[src/rtl/tinyqv_bus_responder.sv]
// Bus responder for the CPU's external-device port: 64-byte window, scratch register, byte FIFO.
// Latency WAIT_CYCLES+1 from request capture to data_ready; one transaction per WAIT_CYCLES+3 cycles; FIFO pops on read completion.
module tinyqv_bus_responder #(
    parameter logic [27:0] BASE_ADDR   = 28'h800_0000,
    parameter int          WAIT_CYCLES = 1,
    parameter int          FIFO_DEPTH  = 4
) (
    input  logic        clk,
    input  logic        rstn,
    input  logic [27:0] data_addr,
    input  logic [1:0]  data_write_n,
    input  logic [1:0]  data_read_n,
    input  logic        data_read_complete,
    input  logic [31:0] data_out,
    output logic        data_ready,
    output logic [31:0] data_in,
    output logic        fifo_irq
);

    localparam int PW = (FIFO_DEPTH > 1) ? $clog2(FIFO_DEPTH) : 1;
    localparam int CW = PW + 1;
    localparam logic [3:0]    WAIT_INIT = (WAIT_CYCLES > 0) ? 4'(WAIT_CYCLES - 1) : 4'd0;
    localparam logic [CW-1:0] FULL_CNT  = CW'(FIFO_DEPTH);

    localparam logic [3:0] REG_SCRATCH = 4'h0;
    localparam logic [3:0] REG_FIFO    = 4'h1;
    localparam logic [3:0] REG_STATUS  = 4'h2;
    localparam logic [3:0] REG_CTRL    = 4'h3;

    typedef enum logic [1:0] {S_IDLE, S_WAIT, S_RESP, S_TURN} state_t;

    state_t        r_state;
    state_t        w_next;
    logic [3:0]    r_wcnt;
    logic [3:0]    w_wcnt_next;
    logic          w_capture;

    logic [5:0]    r_off;
    logic [1:0]    r_size;
    logic          r_is_wr;
    logic [31:0]   r_wdata;

    logic [31:0]   r_scratch;
    logic [31:0]   w_scratch_next;

    logic [7:0]    r_mem [FIFO_DEPTH];
    logic [PW-1:0] r_wr_ptr;
    logic [PW-1:0] r_rd_ptr;
    logic [CW-1:0] r_count;
    logic          r_ovf;
    logic          r_pop_pend;

    logic          w_hit;
    logic          w_req_wr;
    logic          w_resp;
    logic [3:0]    w_reg;
    logic          w_commit;
    logic          w_push_req;
    logic          w_push;
    logic          w_pop;
    logic          w_flush;
    logic          w_arm;
    logic          w_empty;
    logic          w_full;
    logic [3:0]    w_cnt4;
    logic [31:0]   w_rdata;

    assign w_hit    = (data_addr[27:6] == BASE_ADDR[27:6]) &&
                      ((data_write_n != 2'b11) || (data_read_n != 2'b11));
    assign w_req_wr = (data_write_n != 2'b11);

    always_comb begin
        w_next      = r_state;
        w_wcnt_next = r_wcnt;
        w_capture   = 1'b0;
        case (r_state)
            S_IDLE: begin
                if (w_hit) begin
                    w_capture = 1'b1;
                    if (WAIT_CYCLES == 0) begin
                        w_next = S_RESP;
                    end else begin
                        w_next      = S_WAIT;
                        w_wcnt_next = WAIT_INIT;
                    end
                end
            end
            S_WAIT: begin
                if (r_wcnt == 4'd0) begin
                    w_next = S_RESP;
                end else begin
                    w_wcnt_next = r_wcnt - 4'd1;
                end
            end
            S_RESP:  w_next = S_TURN;
            default: w_next = S_IDLE;
        endcase
    end

    always_ff @(posedge clk or negedge rstn) begin
        if (!rstn) begin
            r_state <= S_IDLE;
            r_wcnt  <= 4'd0;
            r_off   <= 6'd0;
            r_size  <= 2'b11;
            r_is_wr <= 1'b0;
            r_wdata <= 32'd0;
        end else begin
            r_state <= w_next;
            r_wcnt  <= w_wcnt_next;
            if (w_capture) begin
                r_off   <= data_addr[5:0];
                r_size  <= w_req_wr ? data_write_n : data_read_n;
                r_is_wr <= w_req_wr;
                r_wdata <= data_out;
            end
        end
    end

    assign w_resp     = (r_state == S_RESP);
    assign w_reg      = r_off[5:2];
    assign w_commit   = w_resp && r_is_wr;
    assign w_empty    = (r_count == '0);
    assign w_full     = (r_count == FULL_CNT);
    assign w_push_req = w_commit && (w_reg == REG_FIFO);
    assign w_push     = w_push_req && !w_full;
    assign w_flush    = w_commit && (w_reg == REG_CTRL) && r_wdata[0];
    assign w_pop      = r_pop_pend && data_read_complete && !w_empty;
    assign w_arm      = w_resp && !r_is_wr && (w_reg == REG_FIFO) && !w_empty;
    assign w_cnt4     = 4'(r_count);

    always_comb begin
        w_scratch_next = r_scratch;
        case (r_size)
            2'b00:   w_scratch_next[8*r_off[1:0] +: 8] = r_wdata[7:0];
            2'b01:   w_scratch_next[16*r_off[1] +: 16] = r_wdata[15:0];
            default: w_scratch_next = r_wdata;
        endcase
    end

    always_ff @(posedge clk or negedge rstn) begin
        if (!rstn) begin
            r_scratch <= 32'd0;
        end else if (w_commit && (w_reg == REG_SCRATCH)) begin
            r_scratch <= w_scratch_next;
        end
    end

    // Flush has priority over a same-cycle pop; push and flush never coincide.
    always_ff @(posedge clk or negedge rstn) begin
        if (!rstn) begin
            r_wr_ptr <= '0;
            r_rd_ptr <= '0;
            r_count  <= '0;
            r_ovf    <= 1'b0;
        end else if (w_flush) begin
            r_wr_ptr <= '0;
            r_rd_ptr <= '0;
            r_count  <= '0;
            r_ovf    <= 1'b0;
        end else begin
            if (w_push) begin
                r_wr_ptr <= r_wr_ptr + 1'b1;
            end
            if (w_pop) begin
                r_rd_ptr <= r_rd_ptr + 1'b1;
            end
            if (w_push && !w_pop) begin
                r_count <= r_count + 1'b1;
            end else if (!w_push && w_pop) begin
                r_count <= r_count - 1'b1;
            end
            if (w_push_req && w_full) begin
                r_ovf <= 1'b1;
            end
        end
    end

    always_ff @(posedge clk) begin
        if (w_push) begin
            r_mem[r_wr_ptr] <= r_wdata[7:0];
        end
    end

    // A new arm in the same cycle as a completion replaces the consumed one.
    always_ff @(posedge clk or negedge rstn) begin
        if (!rstn) begin
            r_pop_pend <= 1'b0;
        end else if (w_arm) begin
            r_pop_pend <= 1'b1;
        end else if (data_read_complete && r_pop_pend) begin
            r_pop_pend <= 1'b0;
        end
    end

    always_comb begin
        w_rdata = 32'd0;
        if (w_resp && !r_is_wr) begin
            case (w_reg)
                REG_SCRATCH: w_rdata = r_scratch >> {r_off[1:0], 3'b000};
                REG_FIFO:    w_rdata = w_empty ? 32'd0 : {24'd0, r_mem[r_rd_ptr]};
                REG_STATUS:  w_rdata = {24'd0, w_cnt4, 1'b0, r_ovf, w_full, w_empty};
                default:     w_rdata = 32'd0;
            endcase
        end
    end

    assign data_ready = w_resp;
    assign data_in    = w_rdata;
    assign fifo_irq   = !w_empty;

endmodule

[config.mk]
export PLATFORM = ihp-sg13g2
export DESIGN_NAME = tinyqv_bus_responder
export DESIGN_NICKNAME = d
export VERILOG_FILES = /design/src/rtl/tinyqv_bus_responder.sv
export SDC_FILE = /design/constraint.sdc
export NUM_CORES = 1
export LEC_CHECK = 0
export BUFFER_PORTS_ARGS = -buffer_cell sg13g2_buf_4
export CORE_ASPECT_RATIO = 0.7
export CORE_MARGIN = 24
export CORE_UTILIZATION = 42
export DETAILED_ROUTE_END_ITERATION = 10
export HOLD_SLACK_MARGIN = 0.1
export PLACE_DENSITY = 0.75
export SYNTH_ARGS = -nofsm -noshare
export SYNTH_HDL_FRONTEND = slang
export SYNTH_SLANG_ARGS = --single-unit
[constraint.sdc]
create_clock -name clk -period 1.55 [get_ports clk]
set_input_delay 0.31 -clock clk [delete_from_list [all_inputs] [get_ports clk]]
set_output_delay 0.31 -clock clk [all_outputs]
set_load 0.1 [all_outputs]
==> impl_metrics.env, run 1 <==
export IMPL_outcome="complete, but fails checks"
export IMPL_failed_checks="fanout limit, setup timing"
export IMPL_insertedDiodeCount=0
export IMPL_grt_remaining_overflow=0
export IMPL_postLayoutSetupSlackWorst_ps=-222
export IMPL_preCtsSetupSlack_ps=-12.6
export IMPL_clock_skew_ps=9.01
export IMPL_sw_frac_of_total_pct=17.3
export IMPL_hpwlAfterDp_um=20800
export IMPL_synthMostInstantiatedCell="dfrbpq_1"
export IMPL_global_route_usage_metal4_pct=0.0679
export IMPL_clkPwrFrac_pct=46.5
export IMPL_nNetsFinal=884
export IMPL_synth_yosys_warnings=1
export IMPL_die_y_um=186
export IMPL_power_frac_seq_pct=45.8
export IMPL_leakage_power_of_the_design_nw=795
export IMPL_boundaryPins=101
export IMPL_portBuffers=100
export IMPL_regToRegStartpoint="r_state[0]"
export IMPL_worstReg2RegEnd="r_off[3]"
export IMPL_post_synthesis_sequential_area_ratio_pct=51.1
export IMPL_worst_setup_path_start_kind="register"
export IMPL_min_delay_path_class="in2reg"
export IMPL_cp_capture_point="data_in[7]"
export IMPL_pins_over_their_fanout_limit=1
export IMPL_power_density_mw_per_mm2=582
export IMPL_clkLatencyLatePin_ps=370
export IMPL_synthCells=568
export IMPL_power_frac_comb_pct=7.7
export IMPL_route_detailed_wl_per_inst_um=32.9
export IMPL_starting_density_of_the_core_pct=44.0
export IMPL_top_area_cell_type_share_of_the_netlist_area_pct=51.1
export IMPL_ir_worst_vdd_mv=10.1
export IMPL_ys_flop_type="dfrbpq_1"
export IMPL_cts_hold_buffers_added=0
export IMPL_synth_top_area_cell="dfrbpq_1"
export IMPL_worst_endpoint_arrival_ps=1460
export IMPL_groute_usage_overall_pct=7.84
export IMPL_htree_levels=5
export IMPL_pin_count_of_the_biggest_net_entering_global_routing=17
export IMPL_core_area_mm2=0.0262
export IMPL_tns_ps=-5420
export IMPL_internal_power_mw=7.64
export IMPL_timing_reg2reg_setup_slack_ps=70
export IMPL_tap_cell_count=0
export IMPL_final_hold_worst_slack_ps=139
export IMPL_grt_first_pass_wirelength_um=40800
export IMPL_flow_area_growth_from_synthesis_pct=38.0
export IMPL_power_switching_mw=1.60
export IMPL_clk_path_buf_depth=3
export IMPL_post_drt_via_cell_ratio=6.22
export IMPL_timing_final_setup_violations=32
export IMPL_clkSlewWorstSetupHoldPaths_ps=20
export IMPL_ys_types=38
export IMPL_detailroute_via_count=5119
export IMPL_power_mw=9.25
export IMPL_grt_setup_unrepaired="yes"
export IMPL_number_of_detailed_route_iterations_in_the_first_pass=4
export IMPL_grt_most_used_layer="Metal2"
export IMPL_grtUsagemetal3_pct=13.9
export IMPL_relSlewSlack_pct=85.2
export IMPL_max_cap_viol_count=0
export IMPL_syn_avg_cell_area_um2=20.3
export IMPL_worst_r2r_path_depth=8
export IMPL_metal4_wirelength_um=657
export IMPL_gp_congestion=0.578
export IMPL_synth_common_cells="dfrbpq_1 (120), mux2_1 (116), nand2_1 (42), o21ai_1 (41), a22oi_1 (32)"
export IMPL_cts_sink_count=120
export IMPL_routed_wl_um=27000
export IMPL_final_period_minus_worst_setup_slack_ps=1770
export IMPL_drtAntennaViolNets=0
export IMPL_initial_antenna_violation_count=0
export IMPL_num_rows=35
export IMPL_numCtsBuffers=49
export IMPL_synth_area_top_cells="dfrbpq_1 (51%), mux2_1 (18%), mux4_1 (3.3%)"
export IMPL_tightest_slew_ps=372
export IMPL_critPathRequiredTime_ps=1240
export IMPL_die_area_mm2=0.0458
export IMPL_first_global_vias=5552
export IMPL_fmax_mhz=564
export IMPL_report_final_hold_viol_count=0
export IMPL_metal3WireLength_um=13000
export IMPL_yosys_register_bits=120
export IMPL_floorplan_die_width_um=246
export IMPL_grt_use_metal2_pct=17.9
export IMPL_detail_route_wirelength_metal2_um=13400
export IMPL_cts_tree="built"
export IMPL_final_layout_size_suffix_gt1_share_pct=28.7
export IMPL_critPathKind="reg2out"
export IMPL_critPathCaptureType="output pin"
export IMPL_clk_root_buffer_cell="buf_8"
export IMPL_report_final_slew_viol_count=0
export IMPL_setup_worst_path_start="r_state[0]"
export IMPL_route_detailed_drc=0
export IMPL_drt_iter0_markers=258
export IMPL_syn_area_mm2=0.0115
export IMPL_crit_path_max_fanout=6
export IMPL_finalCritPeriodShare_pct=114
-- logic make-up (layout without fill, tap and decap cells) --
family,Yosys count,after routing,synth area share [%]
and+or+nand+nor,152,152,12.2
muxes,126,126,21.6
DFF,120,120,51.1
AOI/OAI and AO/OA,92,92,8.24
buffers and inverters,73,297,6.28
xor gates and xnor gates,4,4,0.505
other,1,32,0.0631
-- critical path, stage by stage, from the launching register on --
cell	delay, ps
dfrbpq_1	180
nand2b_2	160
inv_8	40
nand4_1	80
buf_2	130
nor3_2	120
a221oi_1	140
buf_4	120
inv_4	30
buf_16	80
-- layout make-up --
| cell class | instances | area [µm²] |
|---|---|---|
| multi-input combinational | 374 | 5000 |
| sequential | 120 | 5880 |
| timing repair buffer | 215 | 3050 |
| tie | 32 | 232 |
| clock buffer | 49 | 1500 |
| fill | 1270 | 10300 |
| inverter | 25 | 169 |
| clock inverter | 8 | 43.5 |
-- metrics by stage --
stage | cell area [µm²] | instances | util (%)
floorplan | 11900 | 599 | -
global placement | 13500 | 748 | 51.7
detailed placement | 13500 | 748 | 51.7
CTS | 15700 | 814 | 60.0
global route | 15900 | 823 | 60.7
finish | 15900 | 823 | 60.7
-- worst min path at each step --
stage                      start           to  slack (ps)  depth (start not counted)
floorplan              r_wcnt[3]    r_wcnt[3]         260                          1
global placement       r_wcnt[3]    r_wcnt[3]         270                          1
detailed placement     r_wcnt[3]    r_wcnt[3]         270                          1
CTS                 data_out[20]  r_wdata[20]         120                          2
global route         data_out[3]   r_wdata[3]         110                          2
finish               data_out[9]   r_wdata[9]         140                          2
-- cells in the final DEF (no fill, tap or decap), drive strengths merged --
master    n
buf     264
and4      1
a22oi    32
tiehi    32
nor3     12
or2       1
xnor2     3
nand2b    9
xor2      1
dfrbpq  120
o21ai    41
nor2     23
a21oi     9
nand2    44
nand3     7
nand4     4
or4       1
and2     22
nor2b     9
mux4     10
inv      33
nand3b    3
a21o      2
nor4      8
mux2    116
and3      8
a221oi    8
-- state kept, by name, indices dropped and copies added, names as in the netlist --
register and count:
r_count 3, r_is_wr 1, r_mem 32, r_off 6, r_ovf 1, r_pop_pend 1
r_rd_ptr 2, r_scratch 32, r_size 2, r_state 2, r_wcnt 4, r_wdata 32
r_wr_ptr 2
-- routing by layer --
| layer | part of all wire (%) | up-vias |
|---|---|---|
| Metal1 | - | 2607 |
| Metal4 | 2.4 | 2 |
| Metal3 | 48 | 131 |
| Metal2 | 50 | 2379 |
| Metal5 | 0.011 | - |
-- power groups by stage --
stage / Sequential [mW] / Combinational [mW] / Clock (mW)
2_1_floorplan: 4.27 / 0.233 / 0
3_3_place_gp: 4.26 / 0.473 / 0
3_5_place_dp: 4.26 / 0.490 / 0
4_1_cts: 4.23 / 0.633 / 4.31
5_1_grt: 4.23 / 0.762 / 4.48
6_report: 4.23 / 0.712 / 4.30
-- repair_timing --
item / CTS / global route
gates resized for setup: 78 / 19
pin swaps: 7 / 8
setup buffers: 9 / 12
endpoints found under the hold margin: 0 / 0
setup endpoints to repair: 32 / 71
(Power assumes the default switching activity.)
==> run 2, diff against run 1 <==
CELL_PAD_IN_SITES_DETAIL_PLACEMENT = 0   (was unset)
CELL_PAD_IN_SITES_GLOBAL_PLACEMENT = 2   (was unset)
CORE_UTILIZATION = 40   (was 42)
PLACE_DENSITY = 0.93   (was 0.75)
clock period = 1.87 ns   (was 1.55 ns; I/O delays follow)
==> run 2 against run 1 <==
Sequential share of layout area increased by 1.8 points. Utilization shrank 5.6 points. Global-route usage is 0.44 points lower. Hold slack better by 63 ps. Non-clock buffer count shrank 32. Clock skew decreased by 2.5 ps. Design area down 4.3%. Combinational power is 33% lower. The run ends with fanout limit unresolved.
==> impl_metrics.env, run 2 (synthesis gave the netlist of run 1 again) <==
export IMPL_power_switching_mw=1.28
export IMPL_initial_antenna_violation_count=0
export IMPL_instances_no_fill=791
export IMPL_insertedDiodeCount=0
export IMPL_stdcell_area_mm2=0.0152
export IMPL_report_final_slew_viol_count=0
export IMPL_groute_usage_overall_pct=7.39
export IMPL_path_common_cell="buf_8"
export IMPL_crit_path_max_fanout=6
export IMPL_metal3WireLength_um=12800
export IMPL_drt_iter0_markers=275
export IMPL_starting_density_of_the_core_pct=41.8
export IMPL_gp_congestion=0.575
export IMPL_leakage_power_of_the_design_nw=905
export IMPL_worst_path_max_delay_cell="dfrbpq_2"
export IMPL_power_frac_seq_pct=46.6
export IMPL_timing_final_setup_violations=0
export IMPL_first_global_vias=5397
export IMPL_clock_skew_ps=6.48
export IMPL_layout_top_registers="r_mem: 32 flops, r_scratch: 32 flops, r_wdata: 32 flops"
export IMPL_max_cap_viol_count=0
export IMPL_htree_levels=5
export IMPL_timing_critical_path_cells="nand2b_2, inv_2, nand3_1, nor3_2, buf_8, buf_1, a22oi_1, inv_1, buf_8"
export IMPL_clkPwrFrac_pct=47.1
export IMPL_internal_power_mw=6.27
export IMPL_fmax_mhz=553
export IMPL_die_y_um=190
export IMPL_worst_setup_path_start_kind="register"
export IMPL_metal4_wirelength_um=613
export IMPL_fill_cells=1427
export IMPL_min_delay_path_class="in2reg"
export IMPL_detail_route_wirelength_metal2_um=12800
export IMPL_route_detailed_drc=0
export IMPL_route_detailed_wl_per_inst_um=33.2
export IMPL_portBuffers=100
export IMPL_boundaryPins=101
export IMPL_post_dp_cell_area_mm2=0.0132
export IMPL_grt_setup_unrepaired="yes"
export IMPL_outcome="complete, but fails checks"
export IMPL_power_frac_comb_pct=6.3
export IMPL_drtAntennaViolNets=0
export IMPL_finalCritPeriodShare_pct=96.7
export IMPL_clk_root_buffer_cell="buf_8"
export IMPL_num_rows=36
export IMPL_pins_over_their_fanout_limit=1
export IMPL_tightest_slew_ps=470
export IMPL_path_buf_inv=5
export IMPL_layout_core_utilization_pct=55.1
export IMPL_dp_cells=721
export IMPL_final_hold_worst_slack_ps=201
export IMPL_final_layout_size_suffix_gt1_share_pct=26.2
export IMPL_cts_sink_count=120
export IMPL_failed_checks="fanout limit"
export IMPL_number_of_detailed_route_iterations_in_the_first_pass=5
export IMPL_ir_worst_vdd_mv=12.1
export IMPL_grt_remaining_overflow=0
export IMPL_detailroute_via_count=4963
export IMPL_critPathRequiredTime_ps=1500
export IMPL_clkLatencyLatePin_ps=360
export IMPL_nNetsFinal=852
export IMPL_cpLargestDelayFamily="buffers and inverters"
export IMPL_hpwlAfterDp_um=20600
export IMPL_grt_first_pass_wirelength_um=39900
export IMPL_die_area_mm2=0.0476
export IMPL_clkSlewWorstSetupHoldPaths_ps=20
export IMPL_post_drt_via_cell_ratio=6.27
export IMPL_critPathKind="reg2out"
export IMPL_cts_tree="built"
export IMPL_worst_endpoint_arrival_ps=1430
export IMPL_critPathCaptureType="output pin"
export IMPL_clk_path_buf_depth=3
export IMPL_relSlewSlack_pct=81.3
export IMPL_mostFrequentLayoutCells="mux2_1 (115), dfrbpq_1 (111), buf_4 (84)"
export IMPL_sw_frac_of_total_pct=16.9
export IMPL_core_area_mm2=0.0276
export IMPL_final_period_minus_worst_setup_slack_ps=1810
export IMPL_most_common_cell_after_layout_fill_and_taps_aside="mux2_1"
export IMPL_tap_cell_count=0
export IMPL_power_density_mw_per_mm2=497
export IMPL_cts_hold_buffers_added=0
export IMPL_power_mw=7.55
export IMPL_flow_area_growth_from_synthesis_pct=32.1
export IMPL_numCtsBuffers=49
export IMPL_routed_wl_um=26300
export IMPL_report_final_hold_viol_count=0
export IMPL_pin_count_of_the_biggest_net_entering_global_routing=17
export IMPL_floorplan_die_width_um=251
export IMPL_peak_per_stage_delay_on_the_critical_path_ps=180
-- run 2: power by group through the flow --
stage,clock network (mW),registers [mW],logic [mW]
global route,3.72,3.52,0.511
floorplan,0,3.54,0.153
detailed placement,0,3.55,0.353
global placement,0,3.54,0.345
finish,3.55,3.52,0.475
CTS,3.58,3.52,0.424
-- run 2: final cells by class --
type,instances,area (µm²),share of cell area (%)
Clock buffer,49,1500,9.90
Clock inverter,8,43.5,0.286
Inverter,25,142,0.931
Tie cell,32,232,1.53
Multi-Input combinational cell,374,4950,32.6
Timing Repair Buffer,183,2430,16.0
Sequential cell,120,5890,38.8
-- run 2: what timing repair did --
action	4_1_cts	5_1_grt
gates resized for setup	38	14
endpoints found under the hold margin	0	0
setup endpoints to repair	32	30
pin swaps	4	7
setup buffers	6	7
-- run 2: layer usage --
layer   track usage (%)  vias to the layer above  share of wire (%)
Metal1                -                     2542                  -
Metal2             16.7                     2322                 49
Metal3             13.1                       99                 49
Metal4           0.0362                        0                2.3
Metal5                0                        -                  0
-- run 2: path summary, 6_finish.rpt --
path,slack (ps),end,cells after the start,from
worst max-delay path,60,data_in[6],9,r_state[0]
worst min-delay path,200,r_wdata[26],2,data_out[26]
worst max register to register,220,r_wdata[4],8,r_state[0]
worst min register to register,290,r_wcnt[3],1,r_wcnt[3]
max in group asynchronous,1100,r_wdata[9],3,rstn
min in group asynchronous,230,r_off[2],1,rstn
-- run 2: stage by stage --
stage               TNS (ps)  setup slack [ps]
finish                     0              61.4
global route            -402             -73.7
CTS                    -21.7             -21.7
detailed placement         0              82.7
global placement           0               170
floorplan               -573             -81.8
-- run 2: worst reg2reg max path, stage delays in order, from the launching register on --
cell	delay (ps)
dfrbpq_2	180
buf_1	110
or4_1	230
nor4_2	130
nand4_1	230
nor2_2	130
buf_2	180
buf_1	140
mux2_1	170
==> run 3, diff against run 2 <==
RECOVER_POWER = 50   (was unset)
SLEW_MARGIN = 5   (was unset)
==> run 3 against run 2 <==
The flow still finishes with violations (fanout limit). Total power about the same. Utilization fell by 0.13 points. Clock power about the same. Global-route usage did not move. Via count decreased by 0.75%. Sequential power hardly changed. Maximum frequency is essentially flat. Critical path type unchanged. Largest power group unchanged.
==> impl_metrics.env, run 3 (synthesis gave the netlist of run 1 again) <==
export IMPL_outcome="complete, but fails checks"
export IMPL_failed_checks="fanout limit"
export IMPL_detailroute_via_count=4926
export IMPL_clkPwrFrac_pct=47.1
export IMPL_nNetsFinal=852
export IMPL_critPathRequiredTime_ps=1500
export IMPL_critPathCaptureType="output pin"
export IMPL_tightest_slew_ps=456
export IMPL_worst_endpoint_arrival_ps=1430
export IMPL_power_switching_mw=1.27
export IMPL_finalCritPeriodShare_pct=96.6
export IMPL_internal_power_mw=6.27
export IMPL_tap_cell_count=0
export IMPL_sw_frac_of_total_pct=16.9
export IMPL_report_final_slew_viol_count=0
export IMPL_fill_cells=1429
export IMPL_grt_remaining_overflow=0
export IMPL_critPathKind="reg2out"
export IMPL_hold_end="r_wdata[26]"
export IMPL_fmax_mhz=553
export IMPL_pin_count_of_the_biggest_net_entering_global_routing=17
export IMPL_num_rows=36
export IMPL_grt_setup_unrepaired="yes"
export IMPL_multiInputGateArea_mm2=0.00492
export IMPL_worst_setup_path_start_kind="register"
export IMPL_final_hold_worst_slack_ps=203
export IMPL_flow_area_growth_from_synthesis_pct=31.8
export IMPL_max_cap_viol_count=0
export IMPL_most_common_cell_after_layout_fill_and_taps_aside="mux2_1"
export IMPL_hpwlAfterDp_um=20600
export IMPL_power_density_mw_per_mm2=498
export IMPL_clkLatencyLatePin_ps=360
export IMPL_timing_reg2reg_setup_slack_ps=140
export IMPL_post_drt_via_cell_ratio=6.23
export IMPL_drt_iter0_markers=239
export IMPL_ff_latch_area_mm2=0.00589
export IMPL_drtAntennaViolNets=0
export IMPL_power_frac_seq_pct=46.7
export IMPL_clkSlewWorstSetupHoldPaths_ps=20
export IMPL_layout_top_registers="r_mem: 32 flops, r_scratch: 32 flops, r_wdata: 32 flops"
export IMPL_hold_path_depth=2
export IMPL_ir_worst_vdd_mv=12.1
export IMPL_route_detailed_drc=0
export IMPL_clk_path_buf_depth=3
export IMPL_numCtsBuffers=49
export IMPL_starting_density_of_the_core_pct=41.8
export IMPL_boundaryPins=101
export IMPL_preCtsSetupSlack_ps=82.7
export IMPL_route_detailed_wl_per_inst_um=33.2
export IMPL_die_y_um=190
export IMPL_core_area_mm2=0.0276
export IMPL_clock_skew_ps=9.13
export IMPL_postLayoutSetupSlackWorst_ps=62.9
export IMPL_min_from="data_out[26]"
export IMPL_pins_over_their_fanout_limit=1
export IMPL_clk_root_buffer_cell="buf_8"
export IMPL_worstReg2RegEnd="r_mem[2][2]"
export IMPL_mostFrequentLayoutCells="mux2_1 (115), dfrbpq_1 (111), buf_4 (83)"
export IMPL_crit_path_max_fanout=5
export IMPL_cts_hold_buffers_added=0
export IMPL_first_global_vias=5397
export IMPL_number_of_detailed_route_iterations_in_the_first_pass=5
export IMPL_groute_usage_overall_pct=7.39
export IMPL_power_frac_comb_pct=6.3
export IMPL_final_period_minus_worst_setup_slack_ps=1810
export IMPL_instances_no_fill=791
export IMPL_report_final_hold_viol_count=0
export IMPL_timing_final_setup_violations=0
export IMPL_grt_first_pass_wirelength_um=39900
export IMPL_insertedDiodeCount=0
export IMPL_min_delay_path_class="in2reg"
export IMPL_layout_core_utilization_pct=55.0
export IMPL_gp_congestion=0.575
export IMPL_regToRegStartpoint="r_off[2]"
export IMPL_die_area_mm2=0.0476
export IMPL_cts_tree="built"
export IMPL_relSlewSlack_pct=81.8
export IMPL_worst_r2r_path_depth=7
export IMPL_htree_levels=5
export IMPL_leakage_power_of_the_design_nw=907
export IMPL_cts_sink_count=120
export IMPL_dp_cells=721
export IMPL_floorplan_die_width_um=251
export IMPL_tns_ps=0
export IMPL_routed_wl_um=26300
export IMPL_final_layout_size_suffix_gt1_share_pct=25.7
export IMPL_initial_antenna_violation_count=0
export IMPL_portBuffers=100
==> run 3: worst max-delay path, stage by stage (launching register included) <==
cell	delay (ps)
dfrbpq_2	220
buf_4	130
mux2_2	200
mux2_1	140
mux2_1	120
a22oi_1	80
inv_1	70
buf_8	110
==> run 3: worst max-delay path by stage <==
stage,slack (ps),startpoint,cells past startpoint,to
2_1_floorplan,-80,r_state[0],6,data_in[10]
3_3_place_gp,170,data_addr[9],8,r_wdata[5]
3_5_place_dp,80,data_addr[9],8,r_wdata[4]
4_1_cts,-20,r_state[0],8,data_in[7]
5_1_grt,-70,r_state[0],8,data_in[7]
6_report,60,r_off[0],7,data_in[4]
==> run 3: what timing repair did <==
item,CTS,global route
endpoints found under the setup margin,32,30
setup buffers,6,7
pin swaps,4,7
gates resized for setup,38,14
==> run 3: cell type report <==
cell class / count / share of cell area (%)
clock buffers: 49 / 9.92
clock inverters: 8 / 0.287
inverters: 25 / 0.933
multi-input cells: 374 / 32.5
flip-flops and latches: 120 / 38.9
tie cells: 32 / 1.53
repair buffers: 183 / 16.0
==> run 3: through the flow <==
stage / instance area, µm² / total power, mW
5_1_grt: 15200 / 7.75
6_report: 15200 / 7.55
3_5_place_dp: 13200 / 3.90
2_1_floorplan: 11800 / 3.70
3_3_place_gp: 13200 / 3.89
4_1_cts: 15100 / 7.52
==> run 3: metal layers <==
metal | wire, µm | up-vias | track usage (%)
Metal1 | - | 2543 | -
Metal2 | 12900 | 2299 | 16.7
Metal3 | 12800 | 84 | 13.1
Metal4 | 562 | 0 | 0.0362
Metal5 | 0 | - | 0
==> run 3: power groups by stage <==
stage	registers, mW	logic (mW)	clock network [mW]
after floorplan	3.54	0.153	0
after global placement	3.54	0.345	0
after detailed placement	3.55	0.353	0
after CTS	3.52	0.424	3.58
after global routing	3.52	0.510	3.72
final	3.52	0.473	3.55
